File: config.mk
export PLATFORM = asap7
export DESIGN_NAME = wb_arbiter
export DESIGN_NICKNAME = d
export VERILOG_FILES = /design/src/rtl/wb_arb_pkg.sv /design/src/rtl/wb_arb_timeout.sv /design/src/rtl/wb_arbiter.sv
export SDC_FILE = /design/constraint.sdc
export NUM_CORES = 1
export LEC_CHECK = 0
export BUFFER_PORTS_ARGS = -buffer_cell BUFx4_ASAP7_75t_R
export CAP_MARGIN = 20
export CORE_AREA = 0.8 0.8 10.1 10.3
export CORNER = TC
export DETAILED_ROUTE_END_ITERATION = 10
export DIE_AREA = 0 0 10.9 11.1
export HOLD_SLACK_MARGIN = 2.0
export PLACE_DENSITY = 0.75
export SKIP_CTS_REPAIR_TIMING = 1
export SLEW_MARGIN = 40
export SYNTH_ARGS = -nofsm -noshare
export SYNTH_HDL_FRONTEND = slang
export SYNTH_SLANG_ARGS = --single-unit
export TNS_END_PERCENT = 30
File: constraint.sdc
# times in ps, capacitances in fF
create_clock -name ACLK -period 640 [get_ports ACLK]
set_input_delay 160 -clock ACLK [delete_from_list [all_inputs] [get_ports ACLK]]
set_output_delay 160 -clock ACLK [all_outputs]
set_load 0.5 [all_outputs]
File: src/rtl/wb_arb_pkg.sv
// Shared types for the two-master Wishbone arbiter.
package wb_arb_pkg;

  localparam int unsigned NUM_MASTERS = 2;

  typedef enum logic [1:0] {
    IDLE   = 2'd0,
    GRANT0 = 2'd1,
    GRANT1 = 2'd2
  } state_t;

endpackage

File: src/rtl/wb_arb_timeout.sv
// Stall counter: counts strobed cycles without a slave response while a master
// is granted and flags the cycle on which the limit is reached.
module wb_arb_timeout #(
  parameter int unsigned TIMEOUT_CYCLES = 255
) (
  input  logic clk,
  input  logic rst,
  input  logic busy_i,
  input  logic stb_i,
  input  logic ack_i,
  input  logic err_i,
  output logic timeout_c
);

  localparam int unsigned CNT_W = $clog2(TIMEOUT_CYCLES + 1);

  logic [CNT_W-1:0] count_q;
  logic [CNT_W-1:0] count_d;

  // Only meaningful while a grant is held; a stale count in IDLE must not fire.
  assign timeout_c = busy_i && (count_q == CNT_W'(TIMEOUT_CYCLES));

  always_comb begin
    count_d = count_q;
    if (!busy_i || ack_i || err_i || timeout_c) begin
      count_d = '0;
    end else if (stb_i) begin
      count_d = count_q + CNT_W'(1);
    end
  end

  always_ff @(posedge clk or posedge rst) begin
    if (rst) begin
      count_q <= '0;
    end else begin
      count_q <= count_d;
    end
  end

endmodule

File: src/rtl/wb_arbiter.sv
// Two-master round-robin Wishbone arbiter onto a single shared slave bus.
// Optional stall abort enabled with macro WB_ARB_TIMEOUT_EN.
module wb_arbiter
  import wb_arb_pkg::*;
#(
  parameter int unsigned ADDR_WIDTH     = 32,
  parameter int unsigned DATA_WIDTH     = 32,
  parameter int unsigned TIMEOUT_CYCLES = 255
) (
  input  logic                      ACLK,
  input  logic                      ARESET,

  input  logic [ADDR_WIDTH-1:0]     m0_adr_i,
  input  logic [DATA_WIDTH-1:0]     m0_dat_i,
  input  logic [DATA_WIDTH/8-1:0]   m0_sel_i,
  input  logic                      m0_we_i,
  input  logic                      m0_stb_i,
  input  logic                      m0_cyc_i,
  output logic [DATA_WIDTH-1:0]     m0_dat_o,
  output logic                      m0_ack_o,
  output logic                      m0_err_o,

  input  logic [ADDR_WIDTH-1:0]     m1_adr_i,
  input  logic [DATA_WIDTH-1:0]     m1_dat_i,
  input  logic [DATA_WIDTH/8-1:0]   m1_sel_i,
  input  logic                      m1_we_i,
  input  logic                      m1_stb_i,
  input  logic                      m1_cyc_i,
  output logic [DATA_WIDTH-1:0]     m1_dat_o,
  output logic                      m1_ack_o,
  output logic                      m1_err_o,

  output logic [ADDR_WIDTH-1:0]     s_adr_o,
  output logic [DATA_WIDTH-1:0]     s_dat_o,
  output logic [DATA_WIDTH/8-1:0]   s_sel_o,
  output logic                      s_we_o,
  output logic                      s_stb_o,
  output logic                      s_cyc_o,
  input  logic [DATA_WIDTH-1:0]     s_dat_i,
  input  logic                      s_ack_i,
  input  logic                      s_err_i,

  output logic [NUM_MASTERS-1:0]    gnt_o,
  output logic                      timeout_o
);

  state_t state_q;
  state_t state_d;
  logic   last_grant_q;
  logic   last_grant_d;

  logic   gnt0;
  logic   gnt1;
  logic   busy;
  logic   grant_stb;
  logic   grant_cyc;
  logic   timeout_hit;

  assign gnt0 = (state_q == GRANT0);
  assign gnt1 = (state_q == GRANT1);
  assign busy = gnt0 | gnt1;

  assign grant_cyc = (gnt0 & m0_cyc_i) | (gnt1 & m1_cyc_i);
  assign grant_stb = (gnt0 & m0_stb_i) | (gnt1 & m1_stb_i);

`ifdef WB_ARB_TIMEOUT_EN
  wb_arb_timeout #(
    .TIMEOUT_CYCLES (TIMEOUT_CYCLES)
  ) u_timeout (
    .clk       (ACLK),
    .rst       (ARESET),
    .busy_i    (busy),
    .stb_i     (grant_stb),
    .ack_i     (s_ack_i),
    .err_i     (s_err_i),
    .timeout_c (timeout_hit)
  );
`else
  logic unused_timeout_cfg;

  // No stall abort: a silent slave holds the grant indefinitely.
  assign timeout_hit        = 1'b0;
  assign unused_timeout_cfg = ^32'(TIMEOUT_CYCLES);
`endif

  // Next-state: ties go to the master not recorded in last_grant; single
  // requests are granted without touching the round-robin pointer.
  always_comb begin
    state_d      = state_q;
    last_grant_d = last_grant_q;
    case (state_q)
      IDLE: begin
        if (m0_cyc_i && m1_cyc_i) begin
          if (last_grant_q) begin
            state_d      = GRANT0;
            last_grant_d = 1'b0;
          end else begin
            state_d      = GRANT1;
            last_grant_d = 1'b1;
          end
        end else if (m0_cyc_i) begin
          state_d = GRANT0;
        end else if (m1_cyc_i) begin
          state_d = GRANT1;
        end
      end
      GRANT0: begin
        if (!m0_cyc_i || timeout_hit) begin
          state_d = IDLE;
        end
      end
      GRANT1: begin
        if (!m1_cyc_i || timeout_hit) begin
          state_d = IDLE;
        end
      end
      default: begin
        state_d = IDLE;
      end
    endcase
  end

  always_ff @(posedge ACLK or posedge ARESET) begin
    if (ARESET) begin
      state_q      <= IDLE;
      last_grant_q <= 1'b1;
    end else begin
      state_q      <= state_d;
      last_grant_q <= last_grant_d;
    end
  end

  // Slave mux: master 0 values park on the bus while idle, controls held low.
  always_comb begin
    s_adr_o   = gnt1 ? m1_adr_i : m0_adr_i;
    s_dat_o   = gnt1 ? m1_dat_i : m0_dat_i;
    s_sel_o   = gnt1 ? m1_sel_i : m0_sel_i;
    s_we_o    = (gnt0 & m0_we_i) | (gnt1 & m1_we_i);
    s_cyc_o   = grant_cyc & ~timeout_hit;
    s_stb_o   = grant_stb & ~timeout_hit;

    m0_dat_o  = s_dat_i;
    m1_dat_o  = s_dat_i;
    m0_ack_o  = gnt0 & s_ack_i & ~timeout_hit;
    m1_ack_o  = gnt1 & s_ack_i & ~timeout_hit;
    m0_err_o  = gnt0 & (s_err_i | timeout_hit);
    m1_err_o  = gnt1 & (s_err_i | timeout_hit);

    gnt_o     = {gnt1, gnt0};
    timeout_o = timeout_hit;
  end

endmodule
After elaboration in Yosys (flattened, before gate mapping)
Index checks and enable logic that the tools add are counted.
{ "word_totals": {"output_inout_bits": 142, "wordCells": 35, "in_bits": 178, "register_bits": 3} }
{ "op_classes": {"mux": 11, "n_bitwise": 13, "eq_ne": 5, "n_reduce_logical": 4} }
{ "ops": {"columns": ["operator", "count"], "rows": [
  ["2-to-1 mux 32 bit", 2],
  ["2-to-1 mux 2 bit", 6],
  ["bitwise AND 1 bit", 10],
  ["one-hot mux 2 bit (3 select lines)", 1],
  ["2-to-1 mux 4 bit", 1],
  ["!= test 2 bit (second input constant)", 2],
  ["!= test 4 bit (second input constant)", 1],
  ["OR 1 bit", 3],
  ["AND reduction 3 bit", 1],
  ["== test 2 x 1 -> 1 bit (second input constant)", 1],
  ["== test 2 bit (second input constant)", 1],
  ["zero test 2 bit", 1],
  ["AND reduction 2 bit", 1],
  ["logical AND 1 bit", 1],
  ["2-to-1 mux 1 bit", 1]
]} }

Longest topological paths before layout
Gate-level depths: netlist (run 1).
{ "depth": {"ltp_word": 4, "depth_mapped": 5, "depth_no_buf": 4} }

Worst setup path after synthesis (run 1)
Ideal clock, no wire load.
{ "synth_path": {"path_kind": "input -> output", "startpoint": "in m0_cyc_i", "endpoint": "out s_cyc_o", "t_required_ps": 480.0, "path_stages": 3, "t_arrival_ps": 210.4, "setup_slack_ps": 269.6, "n_path_buf": 0, "cell_sequence": "NAND2x1 > NOR2x1 > AO21x1"} }
{ "synth_between": {"elab_chain_cells": 2} }
{ "synth_rtl": {"columns": ["item", "line_no", "rtl"], "rows": [
  ["start, declared", "wb_arbiter.sv:18", "input logic m0_cyc_i,"],
  ["bitwise AND 1 bit", "wb_arbiter.sv:63", "assign grant_cyc = (gnt0 & m0_cyc_i) | (gnt1 & m1_cyc_i);"],
  ["OR 1 bit", "wb_arbiter.sv:63", null],
  ["end, declared", "wb_arbiter.sv:38", "output logic s_cyc_o,"]
]} }
Every way passes these cells.

Worst setup path in the final report (run 1)
{ "layout_path": {"startpoint": "reg state_q[1]", "endpoint": "out s_dat_o[26]"} }
{ "layout_between": {"elab_chain_cells": 2} }
{ "layout_rtl": {"columns": ["item", "line_no", "rtl"], "rows": [
  ["start, declared", "wb_arbiter.sv:47", "state_t state_q;"],
  ["start signal, assigned", "wb_arbiter.sv:128", "state_q <= state_d;"],
  ["== test 2 bit", "wb_arbiter.sv:60", "assign gnt1 = (state_q == GRANT1);"],
  ["2-to-1 mux 32 bit", "wb_arbiter.sv:136", "s_dat_o = gnt1 ? m1_dat_i : m0_dat_i;"],
  ["end, declared", "wb_arbiter.sv:34", "output logic [DATA_WIDTH-1:0] s_dat_o,"]
]} }
Every way passes these cells.

==> reports/results.ini, run 1 <==
[routing]
dr_wl_m3_um = 376
drt-m2-wl_um = 273
wl_per_cell_um = 1.97
via_per_inst = 6.27
ant_nets = 0
drtIter0Drc = 63
wl_m4_um = 136
vias = 2923
drc = 0
wl_um = 916
dr.pass1.iters = 3

[place]
dpl_cell_area_um2 = 40.8
port_buffers = 222
place.detailed.hpwl_um = 768
routabilityCongestion = 0.615
dp.cells = 460

[layout]
insertedDiodeCount = 0
final_common_cell = BUFx4
layout-area-overhead-vs-synth_pct = 90.3
fin_cells = 466
layout_common_cells = BUFx4, AND3x1, AO21x1
stdcell_area_um2 = 41.7
fillers = 482
num-nets-final = 575
drive_above_1_share = 0.634

[floorplan]
coreArea_um2 = 87.8
ios = 320
dieHeight_um = 11.1
floorplan.initialDensity = 0.250
die-width_um = 10.9
die-area_um2 = 121
rows = 35

[synthesis]
synth_cell_types = 19
synth-seq-area-share = 0.0519
avgSynthCellArea_um2 = 0.0877
synth_fa_ha_area_frac = 0
synth_comb_area_leader = simple AND/OR/NAND/NOR gates
synth_compound_area_frac = 0.301
synth_xor_area_frac = 0.00732
synth-simple-area-share = 0.319
ys_seq_elements = 3
synth_cells = 250
synth_area_um2 = 21.9
ys.warnings.count = 1

[hold_path]
hold_class = reg2reg
hold_end = last_grant_q
hold_depth = 1
min_from = last_grant_q

[critical_path]
reg2regPathDepth = 3
worstPathRequired_ps = 480
r2r-end = state_q[1]
cp-start-kind = register
endpoint_kind = primary output
r2r-start = state_q[0]
critPathKind = reg2out
reg2reg_slack_ps = 444
crit_path_max_fanout = 70
arrival_ps = 327

[sta]
fin_crit_ps = 487
fin_setup_tns_ps = 0
hold_violations = 0
relSlewSlack = 0.381
fin_crit_sh = 0.761
rsz0062_at_grt = no
slew_viol_final = 0
fmax_mhz = 2050
setup-violations-final = 0
worst_pin_slew_ps = 198
finClkSkew_ps = 1.37

[global_routing]
grt.overflow.total = 0
grt_use_m4 = 0.0533
grt_pass1_wl_um = 1400
m2_usage = 0.161
grtUsagem3 = 0.156
busiest_layer = M2
grt_start_max_net_pins = 76
grt_pass1_vias = 3039
grtUsageTotal = 0.0875

[clock_network]
htree_levels = 1
cts_buffer_depth = 2
clock-root-buffer = BUFx2
path_clk_slew_ps = 10
clkLatencyLatePin_ps = 34
numClockSinks = 3
cts_buffers = 3
cts_tree = built

[pwr]
pwr-share-clk = 0.055
switching_power_w = 0.0000546
power_density_mw_per_mm2 = 3980
p_int_w = 0.000111
p_leak_nw = 42.2
peakVddDrop_mv = 1.05
pwr-share-comb = 0.887
p_sw_frac = 0.329
sequentialPowerShare = 0.058

[run_status]
status = finished clean

[flow_run]
max_cap_viol_count = 0

==> layout make-up <==
type                       count  area [um2]  area share
tap                           70        2.04      0.0490
inverter                       4       0.233     0.00559
clock buffer                   4       0.292     0.00699
tie                            4       0.175     0.00420
timing repair buffer         229        24.1       0.578
sequential                     3        1.14      0.0273
multi-input combinational    152        13.7       0.329
==> per-layer routing <==
layer,part of all wire,vias up
M7,0,-
M6,0.013,0
M5,0.13,25
M4,0.15,196
M3,0.41,298
M2,0.30,1312
M1,-,1092
==> critical path, stage by stage (launching register included) <==
cell,delay (ps)
DFFASRHQNx1,81
INVx3,19
BUFx3,66
AND3x1,48
AO21x2,19
BUFx4,22
==> kinds of logic (layout without fill, tap and decap cells) <==
family	Yosys count	in the layout
AO/OA/AOI/OAI	72	72
XOR/XNOR	1	1
buffers and inverters	93	237
other	2	4
flip-flops	3	3
AND/OR/NAND/NOR	79	79
==> power by group through the flow <==
| stage | Combinational [W] | Clock [W] | Sequential [W] |
|---|---|---|---|
| 6_report | 0.000147 | 0.00000906 | 0.00000962 |
| 5_1_grt | 0.000153 | 0.00000943 | 0.00000974 |
| 4_1_cts | 0.000144 | 0.00000900 | 0.00000964 |
| 3_5_place_dp | 0.000144 | 0 | 0.00000966 |
| 3_3_place_gp | 0.000139 | 0 | 0.00000955 |
| 2_1_floorplan | 0.0000761 | 0 | 0.00000948 |
==> state kept, by name, summed over array words and instances, names as in the netlist <==
name	flops
state_q	2
last_grant_q	1
==> how the worst max path moves through the flow <==
stage                     slack, ps  cells past startpoint          end        from
after global placement          194                      5       s_we_o  state_q[1]
final                           153                      5  s_dat_o[26]  state_q[1]
after global routing            156                      5  s_dat_o[14]  state_q[1]
after CTS                       160                      5       s_we_o  state_q[0]
after floorplan                 270                      3      s_cyc_o    m0_cyc_i
after detailed placement        198                      5       s_we_o  state_q[0]
==> cell usage after synthesis (all sizes together) <==
library cell,instances,area share
AND2,1,0.0040
AND3,73,0.29
AND4,1,0.0047
AO21,69,0.28
AO22,2,0.013
BUF,89,0.31
DFFASRHQN,3,0.052
INV,4,0.011
NAND2,2,0.011
NOR2,2,0.0080
OA211,1,0.0053
TIEHI,1,0.0020
TIELO,1,0.0020
XNOR2,1,0.0073
==> stage by stage <==
| stage | hold WS, ps | setup WS, ps | total power, W | utilization |
|---|---|---|---|---|
| finish | 84.8 | 153 | 0.000166 | 0.475 |
| global route | 86.0 | 156 | 0.000173 | 0.475 |
| CTS | 85.0 | 160 | 0.000163 | 0.468 |
| detailed placement | 84.1 | 198 | 0.000153 | 0.465 |
| global placement | 82.5 | 194 | 0.000148 | 0.457 |
| floorplan | 79.2 | 270 | 0.0000856 | - |
(Power assumes the default switching activity.)
==> inputs of run 2 (changes only) <==
Settings changed: PLACE_DENSITY 0.75 to 0.78.
Clock period 640 ps to 445 ps, I/O delays scaled along.
==> reports/results.ini, run 2 (synthesis gave the netlist of run 1 again) <==
[layout]
fin_cells = 464  ; was 466
insertedDiodeCount = 0  ; unchanged
num-nets-final = 573  ; was 575
drive_above_1_share = 0.632  ; was 0.634
reg_top3 = state_q (2), last_grant_q (1)  ; unchanged
final_common_cell = BUFx4  ; unchanged
layout_common_cells = BUFx4, AND3x1, AO21x1  ; unchanged
layout-area-overhead-vs-synth_pct = 86.3  ; was 90.3%
fillers = 494  ; was 482
largest_reg_flops = 2  ; unchanged
regMostFlops = state_q  ; unchanged

[routing]
drtIter0Drc = 61  ; was 63
ant_nets = 0  ; unchanged
dr_wl_m3_um = 361  ; was 376 um
via_per_inst = 6.25  ; was 6.27
wl_m4_um = 144  ; was 136 um
dr.pass1.iters = 2  ; was 3
wl_um = 880  ; was 916 um
wl_per_cell_um = 1.90  ; was 1.97 um
drc = 0  ; unchanged
drt-m2-wl_um = 261  ; was 273 um
vias = 2899  ; was 2,923

[critical_path]
endpoint_kind = primary output  ; unchanged
r2r-start = state_q[0]  ; unchanged
r2r-end = last_grant_q  ; was state_q[1]
reg2reg_slack_ps = 245  ; was 444 ps
cp-start-kind = register  ; unchanged
reg2regPathDepth = 3  ; unchanged
arrival_ps = 294  ; was 327 ps
worstPathRequired_ps = 334  ; was 480 ps
critPathKind = reg2out  ; unchanged
crit_path_max_fanout = 70  ; unchanged

[sta]
rsz0062_at_grt = no  ; unchanged
fin_setup_tns_ps = 0  ; unchanged
worst_pin_slew_ps = 150  ; was 198 ps
slew_viol_final = 0  ; unchanged
setup-violations-final = 0  ; unchanged
relSlewSlack = 0.532  ; was 0.381
fmax_mhz = 2470
fin_crit_ps = 405
hold_violations = 0  ; unchanged
fin_crit_sh = 0.911
finClkSkew_ps = 1.73  ; was 1.37 ps

[clock_network]
numClockSinks = 3  ; unchanged
path_clk_slew_ps = 11  ; was 10 ps
cts_tree = built  ; unchanged
cts_buffers = 3  ; unchanged
htree_levels = 1  ; unchanged
clock-root-buffer = BUFx2  ; unchanged
clkLatencyLatePin_ps = 35  ; was 34 ps
cts_buffer_depth = 2  ; unchanged

[floorplan]
dieHeight_um = 11.1  ; unchanged
floorplan.initialDensity = 0.250  ; unchanged
die-width_um = 10.9  ; unchanged
die-area_um2 = 121  ; unchanged
rows = 35  ; unchanged
coreArea_um2 = 87.8  ; unchanged
ios = 320  ; unchanged

[flow_run]
max_cap_viol_count = 0  ; unchanged

[place]
routabilityCongestion = 0.592  ; was 0.615
dp.cells = 460  ; unchanged
port_buffers = 222  ; unchanged
place.detailed.hpwl_um = 743  ; was 768 um

[global_routing]
grt_pass1_wl_um = 1340  ; was 1400 um
grt.overflow.total = 0  ; unchanged
grt_start_max_net_pins = 71  ; was 76
grtUsageTotal = 0.0826  ; was 0.0875
grt_pass1_vias = 2913  ; was 3,039

[pwr]
switching_power_w = 0.0000764  ; was 0.0000546 W
p_leak_nw = 40.4  ; was 42.2 nW
p_sw_frac = 0.336  ; was 0.329
sequentialPowerShare = 0.062  ; was 0.058
power_density_mw_per_mm2 = 5570  ; was 3980 mW/mm2
p_int_w = 0.000151  ; was 0.000111 W
pwr-share-comb = 0.880  ; was 0.887
peakVddDrop_mv = 1.16  ; was 1.05 mV
pwr-share-clk = 0.059  ; was 0.055

[hold_path]
hold_depth = 1  ; unchanged
hold_class = reg2reg  ; unchanged
min_from = last_grant_q  ; unchanged
hold_end = last_grant_q  ; unchanged

[run_status]
status = finished clean  ; unchanged

## run 2: cell count changes in the layout (fill, tap and decap cells not counted)
cell / before / now
BUFx12: 2 / 0
BUFx6f: 0 / 2
BUFx10: 1 / 0
BUFx12f: 1 / 0
BUFx16f: 1 / 0
BUFx3: 2 / 3
## run 2: worst max path at each step
stage / to / depth (start not counted) / startpoint / slack [ps]
after CTS: s_dat_o[28] / 5 / state_q[1] / 60
after global routing: s_dat_o[22] / 5 / state_q[1] / 49
after global placement: s_dat_o[26] / 5 / state_q[1] / 102
after detailed placement: s_dat_o[22] / 5 / state_q[1] / 100
after floorplan: s_dat_o[22] / 5 / state_q[1] / 148
final: s_adr_o[6] / 5 / state_q[1] / 40
## run 2: routing by layer
metal  global-route usage  up-vias
M6                 0.0105        4
M2                  0.149     1310
M7                      0        -
M3                  0.148      286
M4                 0.0562      167
M5                 0.0509       44
M1                      -     1088
## run 2: cell type report
type / instances / area [um2] / area share
tie cells: 4 / 0.175 / 0.00429
well taps: 70 / 2.04 / 0.0500
repair buffers: 227 / 23.2 / 0.569
clock buffers: 4 / 0.292 / 0.00714
inverters: 4 / 0.233 / 0.00571
flip-flops and latches: 3 / 1.14 / 0.0279
multi-input cells: 152 / 13.7 / 0.336
## run 2: per-stage QoR
stage          worst slack [ps]  power (W)  cell area (um2)  hold WS, ps  utilization
2_1_floorplan               148   0.000123             22.0         79.2            -
3_3_place_gp                102   0.000214             40.5         82.2        0.462
3_5_place_dp               99.6   0.000215             40.5         83.4        0.462
4_1_cts                    60.4   0.000229             40.8         83.4        0.465
5_1_grt                    48.7   0.000238             40.8         85.5        0.465
6_report                   39.5   0.000228             40.8         83.7        0.465
## run 2: worst max-delay path, cell delays in order, from the launching register on
cell         delay [ps]
DFFASRHQNx1          81
INVx3                21
BUFx6f               32
AND3x1               43
AO21x1               17
BUFx4                23
## run 2: power groups by stage
stage / combinational [W] / sequential, W / clock (W)
detailed placement: 0.000201 / 0.0000141 / 0
CTS: 0.000202 / 0.0000140 / 0.0000134
finish: 0.000200 / 0.0000140 / 0.0000133
floorplan: 0.000109 / 0.0000136 / 0
global route: 0.000209 / 0.0000143 / 0.0000142
global placement: 0.000200 / 0.0000140 / 0
==> inputs of run 3 (changes only) <==
Settings changed: CORE_AREA 0.8 0.8 10.1 10.3 to unset, CORE_UTILIZATION set to 26, DIE_AREA 0 0 10.9 11.1 to unset, PLACE_DENSITY 0.78 to 0.79.
==> reports/results.ini, run 3 (synthesis gave the netlist of run 1 again) <==
[critical_path]
worstPathRequired_ps = 334  ; about the same
endpoint_kind = primary output  ; unchanged
cp-start-kind = register  ; unchanged
reg2reg_slack_ps = 230  ; was 245 ps
cp_slowest_cell = DFFASRHQNx1  ; unchanged
r2r-end = last_grant_q  ; unchanged
critPathKind = reg2out  ; unchanged
r2r-start = state_q[0]  ; unchanged
slowest_delay_ps = 81  ; about the same
crit_path_max_fanout = 70  ; unchanged
reg2regPathDepth = 3  ; unchanged
cp_top_family = buffers and inverters  ; was flip-flops
worstPathCellList = INVx3 -> BUFx6f -> AND3x1 -> AO21x1 -> BUFx4  ; unchanged
cp_num_buf_inv = 3  ; unchanged
arrival_ps = 282  ; was 294 ps

[global_routing]
grt_pass1_wl_um = 1380  ; was 1340 um
grtUsagem3 = 0.145  ; was 0.148
grt_start_max_net_pins = 76  ; was 71
grtUsageTotal = 0.0845  ; was 0.0826
busiest_layer = M3  ; was M2
grt.overflow.total = 0  ; unchanged
grt_use_m4 = 0.0666  ; was 0.0562
m2_usage = 0.141  ; was 0.149
grt_pass1_vias = 2945  ; was 2,913

[sta]
slew_viol_final = 0  ; unchanged
relSlewSlack = 0.570  ; was 0.532
worst_pin_slew_ps = 138  ; was 150 ps
rsz0062_at_grt = no  ; unchanged
fin_setup_tns_ps = 0  ; unchanged
fin_crit_sh = 0.884  ; was 0.911
setup-violations-final = 0  ; unchanged
hold_slack_ps = 83.0  ; was 83.7 ps
finClkSkew_ps = 1.21  ; was 1.73 ps
fin_crit_ps = 393  ; was 405 ps
fmax_mhz = 2540  ; was 2470 MHz
hold_violations = 0  ; unchanged

[pwr]
finalPower_w = 0.000227  ; was 0.000228 W
peakVddDrop_mv = 1.19  ; was 1.16 mV
power_density_mw_per_mm2 = 5580  ; was 5570 mW/mm2
p_leak_nw = 40.2  ; was 40.4 nW

[floorplan]
ios = 320  ; unchanged
rows = 33  ; was 35
dieHeight_um = 11.2  ; was 11.1 um
die-area_um2 = 125  ; was 121 um2
floorplan.initialDensity = 0.270  ; was 0.250
die-width_um = 11.2  ; was 10.9 um
coreArea_um2 = 81.3  ; was 87.8 um2

[routing]
via_per_inst = 6.27  ; was 6.25
wl_per_cell_um = 2.01  ; was 1.90 um
drc = 0  ; unchanged
drtIter0Drc = 92  ; was 61
ant_nets = 0  ; unchanged
dr.pass1.iters = 2  ; unchanged
wl_um = 922  ; was 880 um
vias = 2878  ; was 2,899

[layout]
insertedDiodeCount = 0  ; unchanged
largest_reg_flops = 2  ; unchanged
num-nets-final = 572  ; was 573
final_common_cell = BUFx4  ; unchanged
fillers = 441  ; was 494
regMostFlops = state_q  ; unchanged
reg_top3 = state_q (2), last_grant_q (1)  ; unchanged
drive_above_1_share = 0.631  ; was 0.632
layout_common_cells = BUFx4, AND3x1, AO21x1  ; unchanged
utilization = 0.500  ; was 0.465
fin_cells = 459  ; was 464
layout-area-overhead-vs-synth_pct = 85.4  ; was 86.3%

[hold_path]
min_from = last_grant_q  ; unchanged
hold_depth = 1  ; unchanged
hold_class = reg2reg  ; unchanged
hold_end = last_grant_q  ; unchanged

[clock_network]
clkLatencyLatePin_ps = 34  ; was 35 ps
cts_buffer_depth = 2  ; unchanged
cts_tree = built  ; unchanged
clock-root-buffer = BUFx2  ; unchanged
numClockSinks = 3  ; unchanged
path_clk_slew_ps = 10  ; was 11 ps
cts_buffers = 3  ; unchanged
htree_levels = 1  ; unchanged

[flow_run]
max_cap_viol_count = 0  ; unchanged

[run_status]
status = finished clean  ; unchanged

[place]
place.detailed.hpwl_um = 797  ; was 743 um
port_buffers = 222  ; unchanged
dp.cells = 455  ; was 460
routabilityCongestion = 0.587  ; was 0.592

## run 3: worst max-delay path by stage
stage,to,start,cells after the start
floorplan,s_dat_o[22],state_q[1],5
detailed placement,s_stb_o,state_q[0],5
CTS,s_stb_o,state_q[0],5
finish,s_adr_o[30],state_q[1],5
global route,s_dat_o[6],state_q[1],5
global placement,s_stb_o,state_q[0],5
## run 3: through the flow
stage | setup slack [ps] | cell area (um2)
after floorplan | 148 | 22.0
after global placement | 98.9 | 40.3
after detailed placement | 98.1 | 40.3
after CTS | 59.6 | 40.6
after global routing | 50.2 | 40.6
final | 51.8 | 40.6
## run 3: worst reg2reg max path, stage delays in order (launching register included)
cell	delay, ps
DFFASRHQNx1	68
BUFx6f	46
AND4x1	58
XNOR2x2	36
## run 3: layer usage
layer  wire length [um]  part of all wire
M2                  252              0.27
M3                  364              0.39
M4                  165              0.18
M5                  128              0.14
M6                   10             0.011
M7                    0                 0
## run 3: layout make-up
type | count | area (um2) | share of cell area
Tap cell | 66 | 1.92 | 0.0474
Tie cell | 4 | 0.175 | 0.00431
Inverter | 4 | 0.233 | 0.00574
Timing Repair Buffer | 226 | 23.1 | 0.569
Clock buffer | 4 | 0.292 | 0.00718
Sequential cell | 3 | 1.14 | 0.0280
Multi-Input combinational cell | 152 | 13.7 | 0.338
## run 3: power by group
| part | switching [W] | internal, W |
|---|---|---|
| Clock | 0.00000429 | 0.00000895 |
| Combinational | 0.0000689 | 0.000131 |
| Sequential | 0.00000323 | 0.0000106 |
| Total | 0.0000764 | 0.000150 |
